**src/rtl/mag_window_stats_if.sv**
```systemverilog
// rtl/mag_window_stats_if.sv - magnitude sample in / window statistics out bundle
interface mag_window_stats_if #(
    parameter int DATA_W = 8
);
    logic [DATA_W-1:0] mag_in;
    logic              mag_valid;
    logic [DATA_W-1:0] max_out;
    logic [DATA_W-1:0] min_out;
    logic [DATA_W-1:0] avg_out;
    logic              stats_valid;

    modport master (
        output mag_in, mag_valid,
        input  max_out, min_out, avg_out, stats_valid
    );

    modport slave (
        input  mag_in, mag_valid,
        output max_out, min_out, avg_out, stats_valid
    );
endinterface

```
**src/rtl/mag_window_stats.sv**
```systemverilog
// rtl/mag_window_stats.sv - max/min/avg over 2^LOG2_WIN magnitude samples; MAG_ALARM_EN adds the alarm flag
module mag_window_stats #(
    parameter int                DATA_W   = 8,
    parameter int                LOG2_WIN = 3,
    parameter logic [DATA_W-1:0] THRESH   = 8'd200
) (
    input  logic                 clk,
    input  logic                 rst_n,
    input  logic                 ena,
    input  logic                 clear,
    mag_window_stats_if.slave    bus,
    output logic [LOG2_WIN-1:0]  sample_cnt,
    output logic                 alarm
);
    localparam int SUM_W = DATA_W + LOG2_WIN;

    typedef enum logic {FILL, PUBLISH} state_t;

    state_t              state_q, state_d;
    logic [SUM_W-1:0]    sum_q, sum_d;
    logic [DATA_W-1:0]   run_max_q, run_max_d;
    logic [DATA_W-1:0]   run_min_q, run_min_d;
    logic [LOG2_WIN-1:0] cnt_q, cnt_d;
    logic [DATA_W-1:0]   max_q, max_d;
    logic [DATA_W-1:0]   min_q, min_d;
    logic [DATA_W-1:0]   avg_q, avg_d;

    logic              accept;
    logic              last;
    logic [SUM_W-1:0]  sum_acc;
    logic [DATA_W-1:0] max_acc;
    logic [DATA_W-1:0] min_acc;

    assign accept  = ena & bus.mag_valid & ~clear;
    assign last    = accept & (cnt_q == {LOG2_WIN{1'b1}});
    assign sum_acc = sum_q + SUM_W'(bus.mag_in);
    assign max_acc = (bus.mag_in > run_max_q) ? bus.mag_in : run_max_q;
    assign min_acc = (bus.mag_in < run_min_q) ? bus.mag_in : run_min_q;

    // PUBLISH marks the single cycle after the last-sample edge; samples are still accepted in it.
    always_comb begin
        state_d   = FILL;
        sum_d     = sum_q;
        run_max_d = run_max_q;
        run_min_d = run_min_q;
        cnt_d     = cnt_q;
        max_d     = max_q;
        min_d     = min_q;
        avg_d     = avg_q;
        if (ena) begin
            if (clear) begin
                sum_d     = '0;
                run_max_d = '0;
                run_min_d = '1;
                cnt_d     = '0;
            end else if (last) begin
                state_d   = PUBLISH;
                max_d     = max_acc;
                min_d     = min_acc;
                avg_d     = sum_acc[SUM_W-1:LOG2_WIN];
                sum_d     = '0;
                run_max_d = '0;
                run_min_d = '1;
                cnt_d     = '0;
            end else if (accept) begin
                sum_d     = sum_acc;
                run_max_d = max_acc;
                run_min_d = min_acc;
                cnt_d     = cnt_q + 1'b1;
            end
        end
    end

    always_ff @(posedge clk or negedge rst_n) begin
        if (!rst_n) begin
            state_q   <= FILL;
            sum_q     <= '0;
            run_max_q <= '0;
            run_min_q <= '1;
            cnt_q     <= '0;
            max_q     <= '0;
            min_q     <= '0;
            avg_q     <= '0;
        end else begin
            state_q   <= state_d;
            sum_q     <= sum_d;
            run_max_q <= run_max_d;
            run_min_q <= run_min_d;
            cnt_q     <= cnt_d;
            max_q     <= max_d;
            min_q     <= min_d;
            avg_q     <= avg_d;
        end
    end

    assign bus.max_out     = max_q;
    assign bus.min_out     = min_q;
    assign bus.avg_out     = avg_q;
    assign bus.stats_valid = (state_q == PUBLISH) & ena & ~clear;
    assign sample_cnt      = cnt_q;

`ifdef MAG_ALARM_EN
    logic alarm_q, alarm_d;

    // Sticky until an explicit clear; a sample dropped by clear never raises it.
    always_comb begin
        alarm_d = alarm_q;
        if (ena) begin
            if (clear) begin
                alarm_d = 1'b0;
            end else if (accept && (bus.mag_in > THRESH)) begin
                alarm_d = 1'b1;
            end
        end
    end

    always_ff @(posedge clk or negedge rst_n) begin
        if (!rst_n) begin
            alarm_q <= 1'b0;
        end else begin
            alarm_q <= alarm_d;
        end
    end

    assign alarm = alarm_q;
`else
    assign alarm = 1'b0;
`endif
endmodule
```
**src/flat_wrapper.sv**
```systemverilog
// flat-port wrapper written by rule: the top's interface ports become plain ports
module mag_window_stats_flat 
#(
    parameter int                DATA_W   = 8,
    parameter int                LOG2_WIN = 3,
    parameter logic [DATA_W-1:0] THRESH   = 8'd200
)
  (clk, rst_n, ena, clear, sample_cnt, alarm, bus_mag_in, bus_mag_valid, bus_max_out, bus_min_out, bus_avg_out, bus_stats_valid);
  mag_window_stats_if #(.DATA_W(DATA_W)) bus_i ();
  input  logic clk;
  input  logic rst_n;
  input  logic ena;
  input  logic clear;
  output logic [LOG2_WIN-1:0] sample_cnt;
  output logic alarm;
  input wire logic [$bits(bus_i.mag_in)-1:0] bus_mag_in;
  input wire logic [$bits(bus_i.mag_valid)-1:0] bus_mag_valid;
  output wire logic [$bits(bus_i.max_out)-1:0] bus_max_out;
  output wire logic [$bits(bus_i.min_out)-1:0] bus_min_out;
  output wire logic [$bits(bus_i.avg_out)-1:0] bus_avg_out;
  output wire logic [$bits(bus_i.stats_valid)-1:0] bus_stats_valid;
  assign bus_i.mag_in = bus_mag_in;
  assign bus_i.mag_valid = bus_mag_valid;
  assign bus_max_out = bus_i.max_out;
  assign bus_min_out = bus_i.min_out;
  assign bus_avg_out = bus_i.avg_out;
  assign bus_stats_valid = bus_i.stats_valid;
  mag_window_stats #(.DATA_W(DATA_W), .LOG2_WIN(LOG2_WIN), .THRESH(THRESH)) u_core (.clk(clk), .rst_n(rst_n), .ena(ena), .clear(clear), .bus(bus_i), .sample_cnt(sample_cnt), .alarm(alarm));
endmodule
```
**config.mk**
```make
export PLATFORM = ihp-sg13g2
export DESIGN_NAME = mag_window_stats_flat
export DESIGN_NICKNAME = d
export VERILOG_FILES = /design/src/rtl/mag_window_stats_if.sv /design/src/rtl/mag_window_stats.sv /design/src/flat_wrapper.sv
export SDC_FILE = /design/constraint.sdc
export NUM_CORES = 1
export LEC_CHECK = 0
export ABC_CLOCK_PERIOD_IN_PS = 3800
export BUFFER_PORTS_ARGS = -buffer_cell sg13g2_buf_4
export CORE_ASPECT_RATIO = 1.75
export CORE_UTILIZATION = 43
export CTS_BUF_LIST = sg13g2_buf_8
export DETAILED_ROUTE_END_ITERATION = 16
export GPL_ROUTABILITY_DRIVEN = 0
export PLACE_DENSITY = 0.71
export SLEW_MARGIN = 0
export SYNTH_ARGS = -nofsm -noshare
export SYNTH_HDL_FRONTEND = slang
export SYNTH_SLANG_ARGS = --single-unit
```
**constraint.sdc**
```tcl
create_clock -name clk -period 3.8 [get_ports clk]
set_clock_uncertainty 0.05 [all_clocks]
set_input_delay 0.38 -clock clk [delete_from_list [all_inputs] [get_ports clk]]
set_output_delay 0.38 -clock clk [all_outputs]
set_load 0.03 [all_outputs]
```
Word-level counts from Yosys, hierarchy flattened
Index checks and enable logic that the tools add are counted.
{ "op_classes": {"bitwise": 6, "add_sub_neg": 2, "n_mux": 17, "n_reduce_logical": 3, "eq_ne": 1, "magnitude_cmp": 2} }
{ "op_table": {"columns": ["op", "n"], "rows": [
  ["$mux 8", 8],
  ["$mux 11", 3],
  ["$add 11x8->11", 1],
  ["$mux 3", 3],
  ["$gt 8x8->1", 1],
  ["$lt 8x8->1", 1],
  ["$and 1x1->1", 5],
  ["$add 3x1->3 const B", 1],
  ["$eq 3x3->1 const B", 1],
  ["$mux 1", 3],
  ["$reduce_and 3->1", 1],
  ["$reduce_bool 3->1", 1],
  ["$reduce_and 2->1", 1],
  ["$not 1->1", 1]
]} }
{ "word_totals": {"in_bits": 13, "output_inout_bits": 29, "ff_bits": 55, "word_cells": 39} }

Longest topological paths before layout
Gate-level depths: netlist of the first run.
{ "depth": {"ltp_word": 6, "ltp_mapped": 10, "ltp_nobuf": 7} }

Worst setup path after synthesis of the first run
Ideal clock, no wire load.
{ "synth_path": {"path_type": "input -> register", "from": "input port bus_mag_in[1]", "to": "register u_core.avg_q[5] (netlist: u_core.bus.avg_out[5])", "setup_ns": 0.122, "arrival_time_ns": 1.347, "stages": 8, "path_slack_ns": 2.281, "path_cell_list": "buf_8 a22oi_1 nor4_2 o21ai_1 a221oi_1 or2_2 xnor2_1 o21ai_1"} }
{ "synth_between": {"elab_chain_len": 1} }
{ "synth_rtl": {"columns": ["element", "line", "text"], "rows": [
  ["from (decl)", "flat_wrapper.sv:16", "input wire logic [$bits(bus_i.mag_in)-1:0] bus_mag_in;"],
  ["$add 11x8->11", "mag_window_stats.sv:36", "assign sum_acc = sum_q + SUM_W'(bus.mag_in);"],
  ["to (signal assigned)", "mag_window_stats.sv:92", "avg_q <= avg_d;"],
  ["to (decl)", "mag_window_stats.sv:26", "logic [DATA_W-1:0] avg_q, avg_d;"]
]} }
No other way between the ends.
A chain may end at the register's enable or synchronous reset.

Worst setup path after layout of the first run
{ "layout_path": {"from": "input port bus_mag_in[2]", "to": "register u_core.max_q[1] (netlist: u_core.bus.max_out[1])"} }
{ "layout_between": {"elab_chain_len": 2} }
{ "layout_rtl": {"columns": ["element", "line", "text"], "rows": [
  ["$gt 8x8->1", "mag_window_stats.sv:37", "assign max_acc = (bus.mag_in > run_max_q) ? bus.mag_in : run_max_q;"],
  ["$mux 8", "mag_window_stats.sv:37", null],
  ["to (signal assigned)", "mag_window_stats.sv:90", "max_q <= max_d;"],
  ["to (decl)", "mag_window_stats.sv:24", "logic [DATA_W-1:0] max_q, max_d;"]
]} }
No other way between the ends.

==> metrics.txt, run 1 <==
# TYPE chip_impl_metric gauge
chip_impl_info{name="status",value="finished clean"} 1
chip_impl_metric{name="timing.final.hold_violations",unit=""} 0
chip_impl_metric{name="wire_per_inst",unit="um"} 27.85
chip_impl_metric{name="drc",unit=""} 0
chip_impl_metric{name="crit_fanout",unit=""} 8
chip_impl_info{name="cp_cell_sequence",value="buf_4 > buf_1 > nand2b_1 > nand2_1 > a221oi_1 > a21o_1 > nand4_1 > buf_1 > buf_1 > nor3_1 > a221oi_1"} 1
chip_impl_metric{name="grt.total_usage",unit="%"} 7.696
chip_impl_metric{name="total_leakage_power",unit="nW"} 477.8
chip_impl_metric{name="final.period_utilization",unit="%"} 55.43
chip_impl_metric{name="multi_input_comb_area",unit="um2"} 3021
chip_impl_info{name="endpoint_kind",value="register"} 1
chip_impl_info{name="synth_top_cells_by_count",value="64 x o21ai_1, 60 x nand2_1, 55 x dfrbpq_1"} 1
chip_impl_metric{name="cts_post_setup_buffers_inserted",unit=""} 0
chip_impl_metric{name="top_level_ports",unit=""} 42
chip_impl_metric{name="synth_cell_type_count",unit=""} 27
chip_impl_info{name="worstHoldPathType",value="reg -> reg"} 1
chip_impl_metric{name="drt_iter0_drc",unit=""} 361
chip_impl_info{name="cts_tree",value="built"} 1
chip_impl_metric{name="design.core.area",unit="um2"} 13990
chip_impl_metric{name="dp_hpwl",unit="mm"} 10.27
chip_impl_metric{name="min_period",unit="ps"} 2106
chip_impl_metric{name="post-synth-top-area-fraction",unit="%"} 43.65
chip_impl_metric{name="buffers_plus_inverters_on_the_worst_setup_path",unit=""} 4
chip_impl_metric{name="n_antenna_cell",unit=""} 0
chip_impl_metric{name="final_util",unit="%"} 49.16
chip_impl_metric{name="slew_headroom",unit="%"} 78.34
chip_impl_metric{name="synthesis.nets",unit=""} 430
chip_impl_metric{name="ys_seq_elements",unit=""} 55
chip_impl_metric{name="cts-buffers-inserted",unit=""} 9
chip_impl_metric{name="clk_path_buf_depth",unit=""} 2
chip_impl_metric{name="flow.area_growth_from_synthesis",unit="%"} 11.38
chip_impl_metric{name="syn_area_per_cell",unit="um2"} 14.80
chip_impl_metric{name="cp.required",unit="ps"} 3810
chip_impl_metric{name="placedInstanceArea",unit="um2"} 6657
chip_impl_metric{name="setup_viol",unit=""} 0
chip_impl_metric{name="grt_overflow_total",unit=""} 0
chip_impl_info{name="yosysMostFrequentCell",value="o21ai_1"} 1
chip_impl_info{name="ys_dominant_reg_cell",value="dfrbpq_1"} 1
chip_impl_metric{name="synth.yosys.seq_area_share",unit="%"} 43.65
chip_impl_metric{name="drive_above_1_share",unit="%"} 11.42
chip_impl_metric{name="sequential_cell_area",unit="um2"} 2694
chip_impl_metric{name="synth_area",unit="um2"} 6173
chip_impl_metric{name="fillCellCount",unit=""} 843
chip_impl_info{name="grt_setup_unrepaired",value="no"} 1
chip_impl_metric{name="final.setup.tns",unit="ps"} 0
chip_impl_metric{name="std_cell_rows",unit=""} 41
chip_impl_info{name="start_kind",value="input pin"} 1
chip_impl_info{name="netlist.top_cell.by_area",value="dfrbpq_1"} 1
chip_impl_metric{name="cap_violations",unit=""} 0
chip_impl_metric{name="first_global_vias",unit=""} 3000
chip_impl_metric{name="final_nets",unit=""} 487
chip_impl_metric{name="cts_repair_resize_count",unit=""} 0
chip_impl_metric{name="p_per_area",unit="nW/um2"} 204.0
chip_impl_metric{name="dr_total_vias",unit=""} 3265
chip_impl_info{name="yosys-top-cells-area",value="dfrbpq_1 44%, o21ai_1 9.4%, nand2_1 7.1%, nand3_1 3.8%, nor2_1 3.8%"} 1
chip_impl_metric{name="grt_pass1_wl",unit="mm"} 20.40
chip_impl_metric{name="clock_pin_slew_on_the_worst_setup_and_hold_paths",unit="ps"} 30
chip_impl_info{name="cts.root.buffer_cell",value="buf_8"} 1
chip_impl_metric{name="route.detailed.vias_per_inst",unit=""} 6.903
chip_impl_metric{name="dieArea",unit="um2"} 24300
chip_impl_metric{name="initial_utilization",unit="%"} 44.14
chip_impl_metric{name="chipWidth",unit="um"} 125.6
chip_impl_metric{name="number_of_max_fanout_violations_in_the_final_report",unit=""} 0
chip_impl_metric{name="postCtsHoldBufs",unit=""} 0
chip_impl_info{name="critical_path.top_delay_family",value="simple AND/OR/NAND/NOR gates"} 1
chip_impl_metric{name="vdd_drop_max",unit="mV"} 1.656
chip_impl_metric{name="firstDrtPassIters",unit=""} 4
chip_impl_metric{name="worstMarginPinSlew",unit="ps"} 543.0
chip_impl_metric{name="post_synth_inst_count",unit=""} 417
chip_impl_metric{name="cts.htree.levels",unit=""} 3
chip_impl_info{name="crit_path_top_delay_cell",value="nand4_1"} 1
chip_impl_metric{name="placement.io_buffers",unit=""} 40
chip_impl_metric{name="worst_path_max_stage_delay",unit="ps"} 350
chip_impl_metric{name="number_of_antenna_violations_at_the_first_check_in_global_routing",unit=""} 0
chip_impl_metric{name="clkSinkCount",unit=""} 55
chip_impl_metric{name="pin_count_of_the_biggest_net_entering_global_routing",unit=""} 9
chip_impl_metric{name="achievable-frequency",unit="MHz"} 474.8
chip_impl_metric{name="arrival_time_worst_endpoint",unit="ps"} 2110
chip_impl_metric{name="ant_nets",unit=""} 0
chip_impl_metric{name="wirelength",unit="mm"} 13.18
chip_impl_metric{name="ys_warn_count",unit=""} 1
chip_impl_metric{name="die_h",unit="um"} 193.5
chip_impl_metric{name="clk-insertion-delay-late",unit="ps"} 180
chip_impl_metric{name="tapCellCount",unit=""} 0
chip_impl_metric{name="fin_area",unit="um2"} 6875
chip_impl_info{name="timing_worst_setup_path_type",value="in -> reg"} 1
chip_impl_metric{name="finalMaxSlewViolations",unit=""} 0
chip_impl_info{name="worst_path_most_repeated_cell",value="buf_1"} 1
routing by layer:
layer / track usage (%) / routed length (um) / up-vias
Metal5: 0 / 9 / -
Metal4: 0.1578 / 930 / 3
Metal3: 9.529 / 4945 / 162
Metal2: 22.90 / 7290 / 1496
Metal1: - / - / 1604
state kept, by name, summed over array words and instances, names as in the netlist:
signal              count
u_core.bus.min_out      8
u_core.sum_q           11
u_core.bus.avg_out      8
u_core.state_q          1
u_core.run_max_q        8
u_core.sample_cnt       3
u_core.run_min_q        8
u_core.bus.max_out      8
metrics by stage:
| stage | instances | worst slack (ps) | hold slack (ps) | total power [mW] |
|---|---|---|---|---|
| 5_1_grt | 473 | 1598 | 254.0 | 1.455 |
| 4_1_cts | 473 | 1758 | 236.8 | 1.409 |
| 6_report | 473 | 1694 | 232.7 | 1.402 |
| 3_3_place_gp | 463 | 1616 | 224.3 | 1.086 |
| 3_5_place_dp | 463 | 1558 | 228.3 | 1.094 |
| 2_1_floorplan | 417 | 2281 | 222.5 | 1.020 |
cells in the final DEF (no fill, tap or decap), drive strengths merged, types with 3 or more instances in the layout:
master	instances
nor3	22
mux2	8
xor2	3
or2	5
a22oi	10
nand3	26
nand2b	7
xnor2	11
nor2	32
nand2	60
a221oi	13
a21oi	15
o21ai	64
and2	4
a21o	17
inv	22
nand3b	4
dfrbpq	55
nor2b	8
buf	82
where the power goes:
group | switching, mW | internal [mW] | total (mW)
logic | 0.130 | 0.0848 | 0.215
clock network | 0.138 | 0.175 | 0.314
registers | 0.0318 | 0.842 | 0.873
total | 0.300 | 1.10 | 1.40
path summary, 6_finish.rpt:
kind                            cells past startpoint                   from                    end  slack, ps
worst max-delay path                               11          bus_mag_in[2]  u_core.bus.max_out[1]       1690
worst min-delay path                                2  u_core.bus.avg_out[0]  u_core.bus.avg_out[0]        230
worst max register to register                      9    u_core.run_max_q[0]  u_core.bus.max_out[1]       1840
worst min register to register                      2  u_core.bus.avg_out[0]  u_core.bus.avg_out[0]        230
max in group asynchronous                           3                  rst_n   u_core.sample_cnt[1]       2790
min in group asynchronous                           1                  rst_n    u_core.run_max_q[3]        360
cell type report:
| class | instances | area share (%) |
|---|---|---|
| multi-input cells | 313 | 43.94 |
| inverters | 21 | 1.663 |
| clock inverters | 1 | 0.07918 |
| flip-flops and latches | 55 | 39.19 |
| repair buffers | 73 | 11.93 |
| clock buffers | 9 | 3.088 |
| tie cells | 1 | 0.1056 |
worst register-to-register path, stage by stage (launching register included):
cell,delay (ps)
dfrbpq_1,220
nor2b_1,120
a221oi_1,100
a221oi_1,300
a21o_1,140
nand4_1,350
buf_1,210
buf_1,150
nor3_1,130
a221oi_1,60
cell families (layout without fill, tap and decap cells):
group	Yosys count	after routing	share of synthesized area, %
buffers and inverters	48	104	7.290
other	1	1	0.1176
AOI/OAI and AO/OA	119	119	19.92
DFF	55	55	43.65
and+or+nand+nor	172	172	23.37
muxes	8	8	2.352
xor gates and xnor gates	14	14	3.292
(Power assumes the default switching activity.)
==> inputs of run 2 (changes only) <==
- ABC_CLOCK_PERIOD_IN_PS: 3800 -> 1790
- PLACE_DENSITY: 0.71 -> 0.74
- clock period: 3.8 -> 1.79 ns (I/O delays scaled with it)
==> run 2 against run 1 <==
First-iteration DRC count decreased by 46%. Combinational power increased by 110%. Via count decreased by 0.64%. Sequential share of layout area decreased by 0.39 points. Wire length decreased by 3.3%. Die area unchanged. Sequential cell count unchanged. Clock power increased by 110%. Final area increased by 1.0%. Critical path type is now reg -> reg. Highest routed layer unchanged.
==> metrics.txt, run 2 (same netlist as run 1, synthesis figures left out) <==
# TYPE chip_impl_metric gauge
chip_impl_metric{name="arrival_time_worst_endpoint",unit="ps"} 1630
chip_impl_metric{name="design.core.area",unit="um2"} 13990
chip_impl_metric{name="p_int",unit="mW"} 2.343
chip_impl_metric{name="drc",unit=""} 0
chip_impl_info{name="cp-endpoint",value="u_core.bus.max_out[2]"} 1
chip_impl_metric{name="route.detailed.vias_per_inst",unit=""} 6.730
chip_impl_metric{name="die_h",unit="um"} 193.5
chip_impl_metric{name="largest_register_ff_count",unit=""} 11
chip_impl_info{name="worstHoldPathType",value="in -> reg"} 1
chip_impl_metric{name="cts_post_setup_buffers_inserted",unit=""} 0
chip_impl_metric{name="p_per_area",unit="nW/um2"} 426.4
chip_impl_metric{name="pin_count_of_the_biggest_net_entering_global_routing",unit=""} 9
chip_impl_metric{name="clkSinkCount",unit=""} 55
chip_impl_metric{name="vdd_drop_max",unit="mV"} 3.588
chip_impl_metric{name="first_global_vias",unit=""} 3065
chip_impl_metric{name="p_sw",unit="mW"} 0.6176
chip_impl_info{name="highest_count_cells_in_the_layout_ignoring_fill_and_taps",value="64 x o21ai_1, 60 x nand2_1, 55 x dfrbpq_1, 40 x buf_4, 40 x buf_1"} 1
chip_impl_metric{name="clkPwrFrac",unit="%"} 22.1
chip_impl_info{name="cts.root.buffer_cell",value="buf_8"} 1
chip_impl_metric{name="finalMaxSlewViolations",unit=""} 0
chip_impl_info{name="grt_setup_unrepaired",value="no"} 1
chip_impl_metric{name="number_of_antenna_violations_at_the_first_check_in_global_routing",unit=""} 0
chip_impl_metric{name="total_leakage_power",unit="nW"} 472.6
chip_impl_metric{name="clk_path_buf_depth",unit=""} 2
chip_impl_metric{name="firstDrtPassIters",unit=""} 5
chip_impl_metric{name="n_antenna_cell",unit=""} 0
chip_impl_metric{name="drt_iter0_drc",unit=""} 196
chip_impl_metric{name="postCtsHoldBufs",unit=""} 0
chip_impl_metric{name="switching_share",unit="%"} 20.86
chip_impl_metric{name="final.setup.tns",unit="ps"} 0
chip_impl_metric{name="seq_power_share",unit="%"} 62.5
chip_impl_metric{name="cp.required",unit="ps"} 1790
chip_impl_metric{name="timing.final.hold_violations",unit=""} 0
chip_impl_metric{name="final_nets",unit=""} 496
chip_impl_metric{name="flow.area_growth_from_synthesis",unit="%"} 12.49
chip_impl_metric{name="drive_above_1_share",unit="%"} 11.62
chip_impl_metric{name="grt_use_metal2",unit="%"} 21.66
chip_impl_metric{name="cts_repair_resize_count",unit=""} 0
chip_impl_info{name="timing.rr.start",value="u_core.run_max_q[0]"} 1
chip_impl_metric{name="setup_viol",unit=""} 0
chip_impl_info{name="largest-register",value="u_core.sum_q"} 1
chip_impl_metric{name="grtUsagemetal3",unit="%"} 9.191
chip_impl_info{name="endpoint_kind",value="register"} 1
chip_impl_metric{name="min_period",unit="ps"} 1627
chip_impl_info{name="timing_worst_setup_path_type",value="reg -> reg"} 1
chip_impl_metric{name="slew_headroom",unit="%"} 85.46
chip_impl_info{name="status",value="finished clean"} 1
chip_impl_info{name="cts_tree",value="built"} 1
chip_impl_metric{name="wire_per_inst",unit="um"} 26.43
chip_impl_info{name="source_of_the_critical_timing_path",value="u_core.run_max_q[0]"} 1
chip_impl_metric{name="clock_pin_slew_on_the_worst_setup_and_hold_paths",unit="ps"} 30
chip_impl_metric{name="ant_nets",unit=""} 0
chip_impl_metric{name="tapCellCount",unit=""} 0
chip_impl_metric{name="wirelength",unit="mm"} 12.74
chip_impl_metric{name="power.share.combinational",unit="%"} 15.4
chip_impl_metric{name="timing.reg2reg.setup_slack",unit="ps"} 160
chip_impl_metric{name="clk-insertion-delay-late",unit="ps"} 180
chip_impl_metric{name="grt_overflow_total",unit=""} 0
chip_impl_metric{name="placement.io_buffers",unit=""} 40
chip_impl_info{name="global_route.peak_usage_layer",value="Metal2"} 1
chip_impl_metric{name="use_metal4",unit="%"} 1.006
chip_impl_metric{name="achievable-frequency",unit="MHz"} 614.7
chip_impl_metric{name="reg2regPathDepth",unit=""} 8
chip_impl_metric{name="top_level_ports",unit=""} 42
chip_impl_metric{name="worstMarginPinSlew",unit="ps"} 364.5
chip_impl_metric{name="cts.htree.levels",unit=""} 3
chip_impl_metric{name="dp_hpwl",unit="mm"} 10.28
chip_impl_metric{name="grt_pass1_wl",unit="mm"} 20.03
chip_impl_metric{name="initial_utilization",unit="%"} 44.14
chip_impl_info{name="layout_commonest_cell",value="o21ai_1"} 1
chip_impl_metric{name="dieArea",unit="um2"} 24300
chip_impl_info{name="start_kind",value="register"} 1
chip_impl_metric{name="crit_fanout",unit=""} 8
chip_impl_info{name="regToRegEndpoint",value="u_core.bus.max_out[2]"} 1
chip_impl_metric{name="final.period_utilization",unit="%"} 90.89
chip_impl_metric{name="dr_total_vias",unit=""} 3244
chip_impl_metric{name="std_cell_rows",unit=""} 41
chip_impl_metric{name="chipWidth",unit="um"} 125.6
chip_impl_metric{name="cap_violations",unit=""} 0
chip_impl_metric{name="number_of_max_fanout_violations_in_the_final_report",unit=""} 0
chip_impl_metric{name="cts-buffers-inserted",unit=""} 9
chip_impl_metric{name="final_util",unit="%"} 49.65
chip_impl_metric{name="grt.total_usage",unit="%"} 7.514
run 2: changes by cell type in the layout (fill, tap and decap cells not counted):
cell,delta
buf_1,+7
buf_2,+2
run 2: per-stage QoR:
| step | hold WS [ps] | power [mW] | setup slack [ps] | area [um2] | instances |
|---|---|---|---|---|---|
| after floorplan | 202.8 | 2.165 | 471.7 | 6173 | 417 |
| after global placement | 226.0 | 2.306 | 139.0 | 6726 | 472 |
| after detailed placement | 229.8 | 2.320 | 57.10 | 6726 | 472 |
| after CTS | 105.8 | 2.977 | 196.8 | 6944 | 482 |
| after global routing | 111.4 | 3.076 | 0.9637 | 6944 | 482 |
| final | 119.5 | 2.961 | 163.1 | 6944 | 482 |
run 2: how the worst min path moves through the flow:
| stage | cells past startpoint | endpoint | start | slack (ps) |
|---|---|---|---|---|
| floorplan | 1 | u_core.sample_cnt[2] | ena | 200 |
| global placement | 2 | u_core.bus.avg_out[5] | u_core.bus.avg_out[5] | 230 |
| detailed placement | 2 | u_core.bus.avg_out[3] | u_core.bus.avg_out[3] | 230 |
| CTS | 2 | u_core.sample_cnt[2] | ena | 110 |
| global route | 2 | u_core.sample_cnt[2] | ena | 110 |
| finish | 2 | u_core.sample_cnt[2] | ena | 120 |
run 2: worst max-delay path, cell delays in order (launching register included):
cell,delay [ps]
dfrbpq_1,190
nor2b_1,90
a221oi_1,100
a221oi_1,280
a21o_1,140
nand4_1,240
buf_1,200
nor3_1,140
a221oi_1,70
run 2: power by group through the flow:
| stage | logic, mW | clock network (mW) | registers, mW |
|---|---|---|---|
| final | 0.456 | 0.655 | 1.85 |
| after global routing | 0.500 | 0.717 | 1.86 |
| after CTS | 0.456 | 0.671 | 1.85 |
| after detailed placement | 0.455 | 0 | 1.87 |
| after global placement | 0.442 | 0 | 1.86 |
| after floorplan | 0.281 | 0 | 1.88 |
run 2: layer usage:
metal,wire (um),vias to the layer above
Metal5,1,-
Metal4,1035,2
Metal3,4577,151
Metal2,7127,1464
Metal1,-,1627
run 2: cell type report:
class | instances | area [um2]
Tie cell | 1 | 7.258
Clock inverter | 1 | 5.443
Multi-Input combinational cell | 313 | 3021
Sequential cell | 55 | 2694
Clock buffer | 9 | 212.3
Inverter | 21 | 114.3
Timing Repair Buffer | 82 | 889.1
Fill cell | 851 | 7042
==> inputs of run 3 (changes only) <==
- CELL_PAD_IN_SITES_DETAIL_PLACEMENT: default -> 0
- CELL_PAD_IN_SITES_GLOBAL_PLACEMENT: default -> 1
- PLACE_DENSITY: 0.74 -> 0.89
==> run 3 against run 2 <==
Global-route usage increased by 0.35 points. Total power is 0.69% higher. Worst hold slack worse by 13 ps. Register-to-register slack got worse by 30 ps. Fmax is 1.8% lower. Largest power group unchanged.
==> metrics.txt, run 3 (same netlist as run 1, synthesis figures left out) <==
# TYPE chip_impl_metric gauge
chip_impl_info{name="worstHoldPathType",value="in -> reg"} 1
chip_impl_metric{name="drt_iter0_drc",unit=""} 283
chip_impl_metric{name="grt_pass1_wl",unit="mm"} 20.66
chip_impl_metric{name="die_h",unit="um"} 193.5
chip_impl_info{name="timing.rr.start",value="u_core.run_max_q[0]"} 1
chip_impl_metric{name="clkSinkCount",unit=""} 55
chip_impl_metric{name="postCtsHoldBufs",unit=""} 0
chip_impl_metric{name="pre_cts_ws",unit="ps"} 79.97
chip_impl_info{name="timing_worst_setup_path_type",value="reg -> reg"} 1
chip_impl_metric{name="drc",unit=""} 0
chip_impl_metric{name="n_antenna_cell",unit=""} 0
chip_impl_metric{name="total_leakage_power",unit="nW"} 468.8
chip_impl_metric{name="finalMaxSlewViolations",unit=""} 0
chip_impl_metric{name="reg2regPathDepth",unit=""} 8
chip_impl_info{name="status",value="finished clean"} 1
chip_impl_metric{name="finalHoldWorstSlack",unit="ps"} 106.4
chip_impl_info{name="cts_tree",value="built"} 1
chip_impl_metric{name="setup_viol",unit=""} 0
chip_impl_metric{name="grt.total_usage",unit="%"} 7.865
chip_impl_metric{name="final.setup.tns",unit="ps"} 0
chip_impl_metric{name="vdd_drop_max",unit="mV"} 3.548
chip_impl_metric{name="slew_headroom",unit="%"} 83.16
chip_impl_info{name="source_of_the_critical_timing_path",value="u_core.run_max_q[0]"} 1
chip_impl_metric{name="metal2_length",unit="mm"} 7.949
chip_impl_metric{name="final_setup_margin",unit="ps"} 133.8
chip_impl_metric{name="timing.final.hold_violations",unit=""} 0
chip_impl_metric{name="cts-buffers-inserted",unit=""} 9
chip_impl_metric{name="final-instance-count-excl-fill",unit=""} 489
chip_impl_info{name="grt_setup_unrepaired",value="no"} 1
chip_impl_metric{name="design.core.area",unit="um2"} 13990
chip_impl_metric{name="grtUsagemetal3",unit="%"} 8.794
chip_impl_metric{name="top_level_ports",unit=""} 42
chip_impl_info{name="layout_commonest_cell",value="o21ai_1"} 1
chip_impl_metric{name="p_per_area",unit="nW/um2"} 424.7
chip_impl_metric{name="worst_path_max_stage_delay",unit="ps"} 290
chip_impl_metric{name="timing.critical_path.depth",unit=""} 8
chip_impl_metric{name="cts.htree.levels",unit=""} 3
chip_impl_metric{name="final_nets",unit=""} 503
chip_impl_metric{name="use_metal4",unit="%"} 0.3946
chip_impl_metric{name="grt_use_metal2",unit="%"} 24.44
chip_impl_info{name="critical_path.top_delay_family",value="compound AO/OA/AOI/OAI gates"} 1
chip_impl_metric{name="min_period",unit="ps"} 1656
chip_impl_metric{name="dp_hpwl",unit="mm"} 10.58
chip_impl_info{name="global_route.peak_usage_layer",value="Metal2"} 1
chip_impl_metric{name="achievable-frequency",unit="MHz"} 603.8
chip_impl_metric{name="clock_pin_slew_on_the_worst_setup_and_hold_paths",unit="ps"} 30
chip_impl_metric{name="ant_nets",unit=""} 0
chip_impl_metric{name="timing.reg2reg.setup_slack",unit="ps"} 130
chip_impl_metric{name="min_delay_path_depth",unit=""} 2
chip_impl_metric{name="placedInstanceArea",unit="um2"} 6802
chip_impl_metric{name="drive_above_1_share",unit="%"} 12.07
chip_impl_metric{name="wire_per_inst",unit="um"} 27.00
chip_impl_metric{name="flow.area_growth_from_synthesis",unit="%"} 13.73
chip_impl_metric{name="initial_utilization",unit="%"} 44.14
chip_impl_metric{name="largest_register_ff_count",unit=""} 11
chip_impl_metric{name="pin_count_of_the_biggest_net_entering_global_routing",unit=""} 9
chip_impl_metric{name="arrival_time_worst_endpoint",unit="ps"} 1660
chip_impl_metric{name="std_cell_rows",unit=""} 41
chip_impl_metric{name="sequential_cell_area",unit="um2"} 2694
chip_impl_metric{name="chipWidth",unit="um"} 125.6
chip_impl_metric{name="grt_overflow_total",unit=""} 0
chip_impl_metric{name="worstMarginPinSlew",unit="ps"} 422.4
chip_impl_metric{name="multi_input_comb_area",unit="um2"} 3021
chip_impl_metric{name="wirelength",unit="mm"} 13.20
chip_impl_info{name="regToRegEndpoint",value="u_core.bus.max_out[3]"} 1
chip_impl_metric{name="number_of_antenna_violations_at_the_first_check_in_global_routing",unit=""} 0
chip_impl_info{name="endpoint_kind",value="register"} 1
chip_impl_metric{name="cts_post_setup_buffers_inserted",unit=""} 0
chip_impl_metric{name="cap_violations",unit=""} 0
chip_impl_metric{name="placement.io_buffers",unit=""} 40
chip_impl_info{name="start_kind",value="register"} 1
chip_impl_metric{name="clk_path_buf_depth",unit=""} 2
chip_impl_metric{name="total_power",unit="mW"} 2.982
chip_impl_metric{name="final.period_utilization",unit="%"} 92.52
chip_impl_info{name="cts.root.buffer_cell",value="buf_8"} 1
chip_impl_metric{name="buffers_plus_inverters_on_the_worst_setup_path",unit=""} 1
chip_impl_metric{name="metal4WireLength",unit="um"} 783
chip_impl_metric{name="fillCellCount",unit=""} 833
chip_impl_metric{name="dieArea",unit="um2"} 24300
chip_impl_info{name="cp-endpoint",value="u_core.bus.max_out[3]"} 1
chip_impl_info{name="cp_cell_sequence",value="nor2b_1 > a221oi_1 > a221oi_1 > a21o_1 > nand4_1 > buf_1 > nor3_1 > a221oi_1"} 1
chip_impl_metric{name="wl_metal3",unit="mm"} 4.455
chip_impl_metric{name="number_of_max_fanout_violations_in_the_final_report",unit=""} 0
chip_impl_info{name="worst_path_most_repeated_cell",value="a221oi_1"} 1
chip_impl_metric{name="numPlacedInstances",unit=""} 479
chip_impl_metric{name="cp.required",unit="ps"} 1800
chip_impl_info{name="largest-register",value="u_core.sum_q"} 1
chip_impl_metric{name="crit_fanout",unit=""} 8
chip_impl_metric{name="clk-insertion-delay-late",unit="ps"} 180
chip_impl_metric{name="fin_area",unit="um2"} 7020
chip_impl_metric{name="dr_total_vias",unit=""} 3208
chip_impl_metric{name="cts_repair_resize_count",unit=""} 0
chip_impl_info{name="highest_count_cells_in_the_layout_ignoring_fill_and_taps",value="64 x o21ai_1, 60 x nand2_1, 55 x dfrbpq_1, 44 x buf_1, 41 x buf_4"} 1
chip_impl_metric{name="route.detailed.vias_per_inst",unit=""} 6.560
chip_impl_metric{name="first_global_vias",unit=""} 2997
chip_impl_metric{name="final_util",unit="%"} 50.19
chip_impl_metric{name="tapCellCount",unit=""} 0
chip_impl_metric{name="firstDrtPassIters",unit=""} 5
chip_impl_info{name="crit_path_top_delay_cell",value="a221oi_1"} 1
[run 3: worst min path at each step]
| stage | slack (ps) | startpoint | end |
|---|---|---|---|
| detailed placement | 230 | u_core.bus.avg_out[4] | u_core.bus.avg_out[4] |
| finish | 110 | ena | u_core.sample_cnt[2] |
| CTS | 90 | ena | u_core.sample_cnt[2] |
| global placement | 220 | u_core.bus.avg_out[3] | u_core.bus.avg_out[3] |
| global route | 100 | ena | u_core.sample_cnt[2] |
| floorplan | 200 | ena | u_core.sample_cnt[2] |
[run 3: metal layers]
| layer | part of all wire (%) | vias to the layer above |
|---|---|---|
| Metal5 | 0.11 | - |
| Metal4 | 5.9 | 2 |
| Metal3 | 34 | 117 |
| Metal2 | 60 | 1451 |
| Metal1 | - | 1638 |
[run 3: cell type report]
cell class                      instances  area share (%)
Clock buffer                            9           3.024
Clock inverter                          1         0.07754
Multi-Input combinational cell        313           43.03
Inverter                               21           1.628
Tie cell                                1          0.1034
Timing Repair Buffer                   89           13.75
Sequential cell                        55           38.38
[run 3: power by group]
group | switching, mW | internal (mW)
sequential | 0.0658 | 1.79
clock | 0.291 | 0.371
combinational | 0.273 | 0.193
total | 0.630 | 2.35
